### src/rtl/wb_syscon_pkg.sv
// Shared types and helpers for the Wishbone SYSCON reset sequencer.
//   seq_state_t : sequencer phases SYNC -> HOLD -> STAGGER -> RUN
//   cnt_width() : bits needed to hold a counter value 0..max_val (minimum 1)
package wb_syscon_pkg;

  typedef enum logic [1:0] {
    SYNC    = 2'd0,
    HOLD    = 2'd1,
    STAGGER = 2'd2,
    RUN     = 2'd3
  } seq_state_t;

  function automatic int unsigned cnt_width(input int unsigned max_val);
    return (max_val < 1) ? 1 : $clog2(max_val + 1);
  endfunction

endpackage

### src/rtl/wb_rst_sync.sv
// Asynchronous-assert / synchronous-deassert reset synchroniser.
//   clk_i      : destination clock
//   rst_i      : raw asynchronous reset, active-high
//   rst_o      : synchronised reset (last stage), asserts immediately with rst_i
//   rst_next_o : value rst_o takes on the next clk_i edge; lets a consumer
//                act on the same edge the synchronised reset falls
module wb_rst_sync #(
  parameter int unsigned STAGES = 2
) (
  input  logic clk_i,
  input  logic rst_i,
  output logic rst_o,
  output logic rst_next_o
);

  logic [STAGES-1:0] chain_q;

  // Zeros enter at stage 0 and ripple toward the output once rst_i drops.
  always_ff @(posedge clk_i or posedge rst_i) begin
    if (rst_i) begin
      chain_q <= '1;
    end else begin
      chain_q <= {chain_q[STAGES-2:0], 1'b0};
    end
  end

  assign rst_o      = chain_q[STAGES-1];
  assign rst_next_o = chain_q[STAGES-2];

endmodule

### src/rtl/wb_syscon_seq.sv
// Wishbone SYSCON reset sequencer.
// Holds all reset channels after the board reset (or a global synchronous
// reset request), then releases them one by one, STAGGER cycles apart.
// Individual released channels can be pulsed through sync_rst_o by a soft
// reset request.
//   clk_i          : module clock
//   async_rst_i    : board reset, asynchronous, active-high
//   sync_rst_i     : global synchronous reset request, level
//   soft_rst_req_i : per-channel soft reset request
//   async_rst_o    : per-channel reset, async assert / sync deassert
//   sync_rst_o     : per-channel synchronous reset (includes soft pulses)
//   rst_done_o     : every channel released, sequencer in RUN
module wb_syscon_seq
  import wb_syscon_pkg::*;
#(
  parameter int unsigned CHANNELS    = 4,
  parameter int unsigned SYNC_STAGES = 2,
  parameter int unsigned HOLD_CYCLES = 4,
  parameter int unsigned STAGGER     = 2
) (
  input  logic                clk_i,
  input  logic                async_rst_i,
  input  logic                sync_rst_i,
  input  logic [CHANNELS-1:0] soft_rst_req_i,
  output logic [CHANNELS-1:0] async_rst_o,
  output logic [CHANNELS-1:0] sync_rst_o,
  output logic                rst_done_o
);

  // Sequence counter terminal value: the count at which the last channel frees.
  localparam int unsigned TERM   = HOLD_CYCLES + (CHANNELS - 1) * STAGGER;
  localparam int unsigned SEQ_W  = cnt_width(TERM);
  localparam int unsigned SOFT_W = cnt_width(HOLD_CYCLES);

  localparam logic [SEQ_W-1:0]  TERM_C     = SEQ_W'(TERM);
  localparam logic [SEQ_W-1:0]  HOLD_C     = SEQ_W'(HOLD_CYCLES);
  localparam logic [SOFT_W-1:0] SOFT_LEN_C = SOFT_W'(HOLD_CYCLES);

  logic sync_out;
  logic sync_next;

  wb_rst_sync #(
    .STAGES (SYNC_STAGES)
  ) u_rst_sync (
    .clk_i      (clk_i),
    .rst_i      (async_rst_i),
    .rst_o      (sync_out),
    .rst_next_o (sync_next)
  );

  seq_state_t          state_q,   state_d;
  logic [SEQ_W-1:0]    seq_cnt_q, seq_cnt_d;
  logic [CHANNELS-1:0] ar_q,      ar_d;
  logic [CHANNELS-1:0] sr_q,      sr_d;
  logic                done_q,    done_d;
  logic [SOFT_W-1:0]   soft_cnt_q [CHANNELS];
  logic [SOFT_W-1:0]   soft_cnt_d [CHANNELS];

  // Sequencer next state. The counter is zero on entry to HOLD and counts
  // every edge afterwards; channel k frees when it reaches HOLD+k*STAGGER.
  always_comb begin
    state_d   = state_q;
    seq_cnt_d = seq_cnt_q;
    if (sync_rst_i) begin
      state_d   = HOLD;
      seq_cnt_d = '0;
    end else begin
      case (state_q)
        SYNC: begin
          // Move on the very edge the synchroniser output falls.
          if (!sync_next || !sync_out) begin
            state_d   = HOLD;
            seq_cnt_d = '0;
          end
        end
        HOLD, wb_syscon_pkg::STAGGER: begin
          seq_cnt_d = (seq_cnt_q >= TERM_C) ? TERM_C : seq_cnt_q + SEQ_W'(1);
          if (seq_cnt_d >= TERM_C) begin
            state_d = RUN;
          end else if (seq_cnt_d >= HOLD_C) begin
            state_d = wb_syscon_pkg::STAGGER;
          end else begin
            state_d = HOLD;
          end
        end
        default: begin
        end
      endcase
    end
    done_d = (state_d == RUN);
  end

  for (genvar gi = 0; gi < CHANNELS; gi++) begin : g_chan
    localparam logic [SEQ_W-1:0] THR_C = SEQ_W'(HOLD_CYCLES + gi * STAGGER);

    // Counter is zero in SYNC and right after a global reset, and every
    // threshold is at least 1, so this alone covers all reset phases.
    assign ar_d[gi] = (seq_cnt_d < THR_C);

    // Soft pulse: loaded with the pulse length on a request for an already
    // released channel, then counts down; output stays high while nonzero.
    assign soft_cnt_d[gi] = sync_rst_i                              ? '0 :
                            (soft_rst_req_i[gi] && !ar_q[gi])       ? SOFT_LEN_C :
                            (soft_cnt_q[gi] != '0)                  ? soft_cnt_q[gi] - SOFT_W'(1) :
                                                                      '0;

    assign sr_d[gi] = ar_d[gi] || (soft_cnt_d[gi] != '0);

    always_ff @(posedge clk_i or posedge async_rst_i) begin
      if (async_rst_i) begin
        soft_cnt_q[gi] <= '0;
      end else begin
        soft_cnt_q[gi] <= soft_cnt_d[gi];
      end
    end
  end

  always_ff @(posedge clk_i or posedge async_rst_i) begin
    if (async_rst_i) begin
      state_q   <= SYNC;
      seq_cnt_q <= '0;
      ar_q      <= '1;
      sr_q      <= '1;
      done_q    <= 1'b0;
    end else begin
      state_q   <= state_d;
      seq_cnt_q <= seq_cnt_d;
      ar_q      <= ar_d;
      sr_q      <= sr_d;
      done_q    <= done_d;
    end
  end

  assign async_rst_o = ar_q;
  assign sync_rst_o  = sr_q;
  assign rst_done_o  = done_q;

endmodule

### config.mk
export PLATFORM = ihp-sg13g2
export DESIGN_NAME = wb_syscon_seq
export DESIGN_NICKNAME = d
export VERILOG_FILES = /design/src/rtl/wb_syscon_pkg.sv /design/src/rtl/wb_rst_sync.sv /design/src/rtl/wb_syscon_seq.sv
export SDC_FILE = /design/constraint.sdc
export NUM_CORES = 1
export LEC_CHECK = 0
export ABC_AREA = 1
export BUFFER_PORTS_ARGS = -buffer_cell sg13g2_buf_2
export CORE_MARGIN = 20
export CORE_UTILIZATION = 43
export DETAILED_ROUTE_END_ITERATION = 7
export PLACE_DENSITY = 0.7
export SKIP_LAST_GASP = 1
export SLEW_MARGIN = 30
export SYNTH_ARGS = -nofsm -noshare
export SYNTH_HDL_FRONTEND = slang
export SYNTH_SLANG_ARGS = --single-unit
### constraint.sdc
create_clock -name clk_i -period 1.11 [get_ports clk_i]
set_clock_uncertainty 0.15 [all_clocks]
set_input_delay 0.0555 -clock clk_i [delete_from_list [all_inputs] [get_ports clk_i]]
set_output_delay 0.0555 -clock clk_i [all_outputs]
set_load 0.01 [all_outputs]
==> qor.txt, run 1 <==
Worst Tran Pin Value: 218 ps
Area grow syn2layout: 21.2%
Leakage dissipation: 150 nW
Num rows: 18
Setup Crit Path Kind: primary input to flop
Final HPWL DP: 2420 um
Unrepaired setup endpoints after global routing: no
Yosys warnings: 1
Register area share after synthesis: 60.3%
Yosys top cell area share: 60.3%
Clk slew on worst S/H paths: 40 ps
Worst r2r src: state_q[0]
CTS Buf Count: 9
Clk root buf: buf_4
Int Pwr: 0.00212 W
Pins over their fanout limit: 0
Inst Count DP: 163
FF+latch count, synth: 29
Total GRT Usage: 4.22%
Number of diodes: 0
Worst slack at placement: 106 ps
Post-route insts no fill: 186
CTS tree: done
Flop pwr share: 63.3%
Cells after synthesis: 143
P per Cell Area: 945 mW/mm2
IO Port Bufs: 15
DIE AREA: 0.0130 mm2
Top cells by area, synth: dfrbpq_1 (60%), inv_1 (6.7%), nand2_1 (5.2%)
CTS max path bufs: 2
Final Hold Viols: 0
Peak Freq: 973 MHz
Worst slew margin: 91.3%
H-tree levels: 3
DRT Pass-1 Iters: 4
Pins over their slew limit: 0
Share of cells above drive strength 1: 22.0%
Switching pwr: 0.000575 W
Via density: 5.31
Crit Path Max Fanout: 4
Hold path cells: 4
Clock power share: 20.7%
IO Count: 16
NumNets Final: 192
Core area: 0.00500 mm2
# Taps: 0
Tcrit/Tclk final: 92.6%
Post-synthesis average cell area: 16.5 um2
CP startpoint kind: primary input
Antenna violations before repair: 0
Mapped Nets: 150
Hold endpoint: seq_cnt_q[2]
Final setup fails: 0
Post-route cell area: 0.00286 mm2
Logic pwr share: 16.0%
Die X: 114 um
Switching Share: 21.3%
HP Class: primary input to flop
Worst R2R Path Depth: 7
VDD IR-drop max: 5890 uV
Final WS setup: 82.2 ps
Hold path start: sync_rst_i
Chip Height: 114 um
DP Area: 0.00254 mm2
Largest net degree at the start of global routing: 9
Period minus WS final: 1030 ps
Vias in the first global route: 1014
End of the worst register-to-register path: sync_rst_o[1]
Status: completed
Initial drt markers: 84
FF-to-FF setup slack: 80 ps
Post-synth top area cell: dfrbpq_1
Grt ovf: 0
GPL Wtd Cong: 0.491
Crit path DAT: 960 ps
Starting density of the core: 47.2%
Worst-skew pair later-pin latency: 220 ps
First-pass GRT wire length: 5760 um
CP endpoint kind: flop
Cell area after synthesis: 0.00236 mm2
Routed wire length: 3550 um
WL/cell: 19.1 um
Synth unique cells: 22
Vias: 988
Post-layout util: 57.2%
Max-Cap Viols: 0
Fill cells: 272
Antenna viol nets, final: 0
Clock Sinks: 29
Predominant post-synthesis flop cell: dfrbpq_1
Setup TNS: 0 ps
Worst EP required: 1050 ps
Critical Path Source: sync_rst_i
# DRC: 0
-- timing repair --
action | CTS | global route
gates resized for setup | 0 | 1
setup buffers | 0 | 1
hold endpoints to repair | 12 | 4
setup endpoints to repair | 0 | 5
hold buffers | 9 | 3
-- per-stage QoR --
| stage | hold WS, ps | power [W] |
|---|---|---|
| 2_1_floorplan | 40.1 | 0.00201 |
| 3_3_place_gp | 48.8 | 0.00211 |
| 3_5_place_dp | 53.6 | 0.00213 |
| 4_1_cts | -29.1 | 0.00271 |
| 5_1_grt | 12.0 | 0.00283 |
| 6_report | 0.0776 | 0.00270 |
-- kinds of logic (layout without fill, tap and decap cells) --
logic type	after synthesis	after routing	synth area share, %
XOR/XNOR	2	2	1.23
AND/OR/NAND/NOR	60	60	22.5
AO/OA/AOI/OAI	19	19	7.62
buffers and inverters	32	75	8.08
flip-flops	29	29	60.3
other	1	1	0.308
-- worst max path at each step --
stage                          end
global placement     sync_rst_o[3]
finish               sync_rst_o[1]
detailed placement   sync_rst_o[3]
global route         sync_rst_o[1]
CTS                  soft_cnt_q[8]
floorplan           async_rst_o[0]
-- critical path: stages --
cell and delay [ps]:
buf_2 80, dlygate4sd3_1 440, nor2_2 110, nand2_1 70, nand2_2 60, nand2_2 60, a21oi_1 80
-- metal layers --
layer / vias up / wire length, um / track usage, %
Metal2: 420 / 1970 / 10.8
Metal4: 0 / 81 / 0
Metal5: - / 0 / 0
Metal1: 550 / - / -
Metal3: 18 / 1500 / 6.59
-- cells in the final DEF, fill, tap and decap left out --
master	n
inv_1	32
dfrbpq_1	28
nand2_1	17
buf_2	15
nor2_1	11
dlygate4sd3_1	10
nand3_1	9
a21oi_1	9
buf_4	9
o21ai_1	8
nand2_2	6
buf_1	6
nor3_1	4
nor2_2	3
nand2b_1	3
nor2b_1	3
xnor2_1	2
nor3_2	2
nand2b_2	1
inv_2	1
a21oi_2	1
inv_4	1
a22oi_1	1
and2_1	1
buf_8	1
dfrbpq_2	1
tiehi	1
-- final cells by class --
type                    instances  area [um2]  share of cell area, %
flip-flops and latches         29        1420                   49.8
multi-input cells              81         738                   25.8
repair buffers                 32         367                   12.8
inverters                      31         176                   6.16
clock buffers                   9         131                   4.57
clock inverters                 3        16.3                  0.571
tie cells                       1        7.26                  0.254
-- synth_stat cells (2+ instances only) --
| library cell | count |
|---|---|
| dfrbpq_1 | 29 |
| inv_1 | 29 |
| nand2_1 | 17 |
| nor2_1 | 11 |
| a21oi_1 | 9 |
| nand3_1 | 9 |
| o21ai_1 | 8 |
| nand2_2 | 6 |
| nor3_1 | 4 |
| nand2b_1 | 3 |
| nor2_2 | 3 |
| nor2b_1 | 3 |
| nor3_2 | 2 |
| xnor2_1 | 2 |
-- sequential cells by signal, summed over array words and instances, names as in the netlist --
signal and cells:
soft_cnt_q 12, async_rst_o 4, seq_cnt_q 4, sync_rst_o 4
state_q 2, u_rst_sync.chain_q 2, rst_done_o 1
-- power by group through the flow --
| stage | logic, W | registers [W] | clock network (W) |
|---|---|---|---|
| finish | 0.000433 | 0.00171 | 0.000559 |
| global route | 0.000490 | 0.00172 | 0.000621 |
| CTS | 0.000432 | 0.00170 | 0.000571 |
| detailed placement | 0.000408 | 0.00172 | 0 |
| global placement | 0.000399 | 0.00171 | 0 |
| floorplan | 0.000305 | 0.00171 | 0 |
Note: power is estimated with default switching activity, not from simulation.
==> inputs of run 2 (changes only) <==
- REMOVE_ABC_BUFFERS: not set -> 1
==> run 2 against run 1 <==
Worst setup slack worse by 36 ps. Combinational power is 3% higher. Clock power is 1% lower. Count of clock-buffer cells in the layout stayed put. Critical path type is now flop to flop.
==> qor.txt, run 2 (synthesis gave the netlist of run 1 again) <==
Wl on Metal2: 2110 um
Fill cells: 282
DP Area: 0.00251 mm2
Unrepaired setup endpoints after global routing: yes
CTS max path bufs: 2
Crit Path Max Fanout: 3
Core area: 0.00500 mm2
WL/cell: 20.3 um
Sequential cell area: 0.00142 mm2
Leading cell types in the layout, fill and taps excluded: inv_1 (32), dfrbpq_1 (27), buf_2 (17)
Largest net degree at the start of global routing: 9
Routed wire length: 3690 um
Starting density of the core: 47.2%
CP endpoint kind: flop
Clock power share: 20.3%
Clk slew on worst S/H paths: 40 ps
Worst-skew pair later-pin latency: 210 ps
Worst path cell trace: inv_1 -> nand2_2 -> buf_1 -> o21ai_1 -> nor2_1 -> nor3_1 -> nor2b_1
Antenna violations before repair: 0
Post-layout util: 55.8%
Vias in the first global route: 959
Hold slack: 31.0 ps
Post-route cell area: 0.00279 mm2
Via density: 5.40
Post-route insts no fill: 182
H-tree levels: 3
IO Count: 16
Die X: 114 um
Slowest stage cell, crit path: dfrbpq_2
NumNets Final: 188
# DRC: 0
Num rows: 18
DIE AREA: 0.0130 mm2
CTS Buf Count: 9
FF-to-FF setup slack: 50 ps
HP Class: primary input to async pin
Leakage dissipation: 151 nW
Worst Tran Pin Value: 173 ps
Number of diodes: 0
Clk root buf: buf_4
Critical Path Max Stage Delay: 190 ps
Inst Count DP: 161
Crit path DAT: 1010 ps
Setup Crit Path Kind: flop to flop
Tcrit/Tclk final: 95.9%
Pins over their slew limit: 0
First-pass GRT wire length: 5950 um
Worst EP required: 1050 ps
DRT Pass-1 Iters: 4
Metal3 wire length: 1510 um
Final HPWL DP: 2700 um
DR WL Metal4: 73 um
IO Port Bufs: 15
Grt ovf: 0
Max-Cap Viols: 0
CP startpoint kind: flop
Flop pwr share: 63.2%
Status: completed
VDD IR-drop max: 9090 uV
Pins over their fanout limit: 0
Total GRT Usage: 4.43%
Logic pwr share: 16.5%
Antenna viol nets, final: 0
Period minus WS final: 1060 ps
Share of cells above drive strength 1: 25.8%
# Taps: 0
Peak Freq: 940 MHz
Worst slew margin: 93.1%
CTS tree: done
GPL Wtd Cong: 0.490
Chip Height: 114 um
Int Pwr: 0.00213 W
Vias: 983
Initial drt markers: 57
Switching Share: 21.6%
Largest register FFs: 12
Final setup fails: 0
P per Cell Area: 973 mW/mm2
Commonest non-fill, non-tap cell in the layout: inv_1
Switching pwr: 0.000586 W
Area grow syn2layout: 18.4%
Final Hold Viols: 0
Clock Sinks: 29
Multi-input gate area: 749 um2
Largest register by flop count: soft_cnt_q
-- run 2: changes by cell type in the layout (fill, tap and decap cells not counted), moves of 2 or more --
cell	before	now
buf_2	15	17
dlygate4sd3_1	10	5
nand2_1	17	15
nand2_2	6	8
-- run 2: power groups by stage --
stage / Clock, W / Combinational (W) / Sequential, W
final: 0.000551 / 0.000447 / 0.00172
after detailed placement: 0 / 0.000411 / 0.00172
after global placement: 0 / 0.000391 / 0.00172
after CTS: 0.000563 / 0.000429 / 0.00171
after floorplan: 0 / 0.000301 / 0.00171
after global routing: 0.000609 / 0.000502 / 0.00173
-- run 2: area by class of cell --
cell class	count	area share [%]
clock buffers	9	4.68
clock inverters	3	0.585
inverters	31	6.31
multi-input cells	81	26.9
flip-flops and latches	29	51.0
tie cells	1	0.260
repair buffers	28	10.3
-- run 2: worst paths after layout --
kind                                        from                    end  cells after the start
max reg2reg                        soft_cnt_q[9]          sync_rst_o[0]                      7
max                                soft_cnt_q[9]          sync_rst_o[0]                      7
min reg2reg                u_rst_sync.chain_q[0]  u_rst_sync.chain_q[1]                      0
max in group asynchronous            async_rst_i          sync_rst_o[2]                      3
min                                  async_rst_i          soft_cnt_q[7]                      2
min in group clk_i         u_rst_sync.chain_q[0]  u_rst_sync.chain_q[1]                      0
-- run 2: timing repair --
item	in CTS	in global routing
setup endpoints to repair	0	6
setup buffers	0	4
resized for setup	0	6
hold buffers	6	0
endpoints found under the hold margin	13	0
-- run 2: stage by stage --
stage	setup slack, ps	total power (W)	setup TNS, ps
2_1_floorplan	196	0.00201	0
3_5_place_dp	89.5	0.00214	0
6_report	45.9	0.00271	0
5_1_grt	-10.9	0.00284	-12.0
4_1_cts	16.9	0.00270	0
3_3_place_gp	118	0.00211	0
-- run 2: critical path: cells and delay by family, from the launching register on --
| family | cells | cell delay [ps] |
|---|---|---|
| AO/OA/AOI/OAI | 1 | 130 |
| buffers and inverters | 2 | 120 |
| flip-flops | 1 | 190 |
| AND/OR/NAND/NOR | 4 | 350 |
-- run 2: routing by layer --
| layer | global-route usage, % | part of all wire (%) | vias to the layer above |
|---|---|---|---|
| Metal1 | - | - | 545 |
| Metal2 | 11.9 | 57 | 422 |
| Metal5 | 0 | 0 | - |
| Metal4 | 0 | 2.0 | 0 |
| Metal3 | 6.50 | 41 | 16 |
==> inputs of run 3 (changes only) <==
- PLACE_DENSITY: 0.7 -> not set
==> run 3 against run 2 <==
Worst setup slack lost 3.5 ps. Sequential cell count is the same. Sequential share of layout area shrank 0.16 points. Final area is essentially flat. Critical path type is now primary input to flop. Largest power group unchanged.
==> qor.txt, run 3 (synthesis gave the netlist of run 1 again) <==
Status: completed
WL/cell: 18.5 um
H-tree levels: 3
Fill cells: 282
Hold path start: u_rst_sync.chain_q[0]
Final HPWL DP: 2610 um
NumNets Final: 188
CTS tree: done
Chip Height: 114 um
Grt ovf: 0
Leakage dissipation: 151 nW
Inst Count DP: 162
Crit Path Max Fanout: 8
Routed wire length: 3370 um
Largest register FFs: 12
End of the worst register-to-register path: soft_cnt_q[11]
Worst EP required: 1060 ps
Sequential cell area: 0.00142 mm2
Tcrit/Tclk final: 96.2%
Worst r2r src: soft_cnt_q[9]
Peak Freq: 937 MHz
Area grow syn2layout: 18.5%
VDD IR-drop max: 7410 uV
Starting density of the core: 47.2%
Critical Path Source: sync_rst_i
HP Class: flop to flop
CTS max path bufs: 2
Leading cell types in the layout, fill and taps excluded: inv_1 (32), dfrbpq_1 (29), nand2_1 (16)
FF-to-FF setup slack: 40 ps
Commonest non-fill, non-tap cell in the layout: inv_1
Largest register by flop count: soft_cnt_q
Number of diodes: 0
Initial drt markers: 46
Worst-skew pair later-pin latency: 210 ps
Total GRT Usage: 4.19%
Antenna violations before repair: 0
Core area: 0.00500 mm2
Setup Crit Path Kind: primary input to flop
Critical path capture point: soft_cnt_q[11]
Share of cells above drive strength 1: 22.5%
CTS Buf Count: 9
Final setup fails: 0
CP endpoint kind: flop
Pins over their slew limit: 0
Crit path DAT: 1010 ps
Hold path cells: 0
Clock Sinks: 29
DRT Pass-1 Iters: 4
GPL Wtd Cong: 0.497
Post-route insts no fill: 182
Via density: 5.34
Vias: 971
Die X: 114 um
Unrepaired setup endpoints after global routing: no
Multi-input gate area: 748 um2
Period minus WS final: 1070 ps
# DRC: 0
Max-Cap Viols: 0
Clk root buf: buf_4
Pins over their fanout limit: 0
Worst R2R Path Depth: 5
Largest net degree at the start of global routing: 9
Num rows: 18
Worst Tran Pin Value: 222 ps
IO Count: 16
Worst slew margin: 91.1%
CP startpoint kind: primary input
IO Port Bufs: 15
Setup TNS: 0 ps
First-pass GRT wire length: 5700 um
Clk slew on worst S/H paths: 40 ps
Final Hold Viols: 0
P per Cell Area: 958 mW/mm2
Antenna viol nets, final: 0
DIE AREA: 0.0130 mm2
# Taps: 0
Vias in the first global route: 970
[run 3: cell count changes in the layout (fill, tap and decap cells not counted)]
cell           change
buf_2              -2
dfrbpq_1           +2
dfrbpq_2           -2
dlygate4sd3_1      +2
a21oi_1            -1
a21oi_2            +1
buf_1              +1
buf_4              -1
nand2_1            +1
nand2_2            -1
nor2_1             +1
nor2_2             -1
[run 3: stage by stage]
stage	utilization, %	worst slack [ps]	power [W]	area (um2)	hold WS [ps]
after floorplan	-	196	0.00201	2340	-35.2
after global placement	50.3	113	0.00211	2510	50.8
after detailed placement	50.3	107	0.00213	2510	54.0
after CTS	55.6	44.5	0.00269	2780	64.5
after global routing	55.9	4.07	0.00281	2790	72.4
final	55.9	42.4	0.00267	2790	65.7
[run 3: area by class of cell]
class / count / share of cell area [%]
Clock buffer: 9 / 4.68
Inverter: 31 / 6.30
Clock inverter: 3 / 0.585
Multi-Input combinational cell: 81 / 26.8
Sequential cell: 29 / 50.9
Timing Repair Buffer: 28 / 10.5
Tie cell: 1 / 0.260
[run 3: how the worst min path moves through the flow]
stage | to | slack, ps
after floorplan | soft_cnt_q[8] | -40
after global placement | u_rst_sync.chain_q[1] | 50
after detailed placement | u_rst_sync.chain_q[1] | 50
final | u_rst_sync.chain_q[1] | 70
after global routing | u_rst_sync.chain_q[1] | 70
after CTS | u_rst_sync.chain_q[1] | 60
[run 3: routing by layer]
| metal | routed length [um] | global-route usage, % |
|---|---|---|
| Metal5 | 0 | 0 |
| Metal4 | 29 | 0 |
| Metal3 | 1450 | 6.30 |
| Metal2 | 1890 | 11.1 |
[run 3: worst max-delay path, stage by stage]
cell	delay, ps
dlygate4sd3_1	360
buf_2	130
nor2_1	90
dlygate4sd3_1	380
[run 3: power breakdown]
part | internal [W] | switching [W]
sequential | 0.00163 | 0.0000734
clock | 0.000303 | 0.000239
combinational | 0.000177 | 0.000247
total | 0.00211 | 0.000560
[run 3: timing repair]
| action | 4_1_cts | 5_1_grt |
|---|---|---|
| hold buffers | 7 | 0 |
| resized for setup | 0 | 2 |
| endpoints found under the hold margin | 15 | 0 |
| setup buffers | 0 | 1 |
| endpoints found under the setup margin | 0 | 3 |
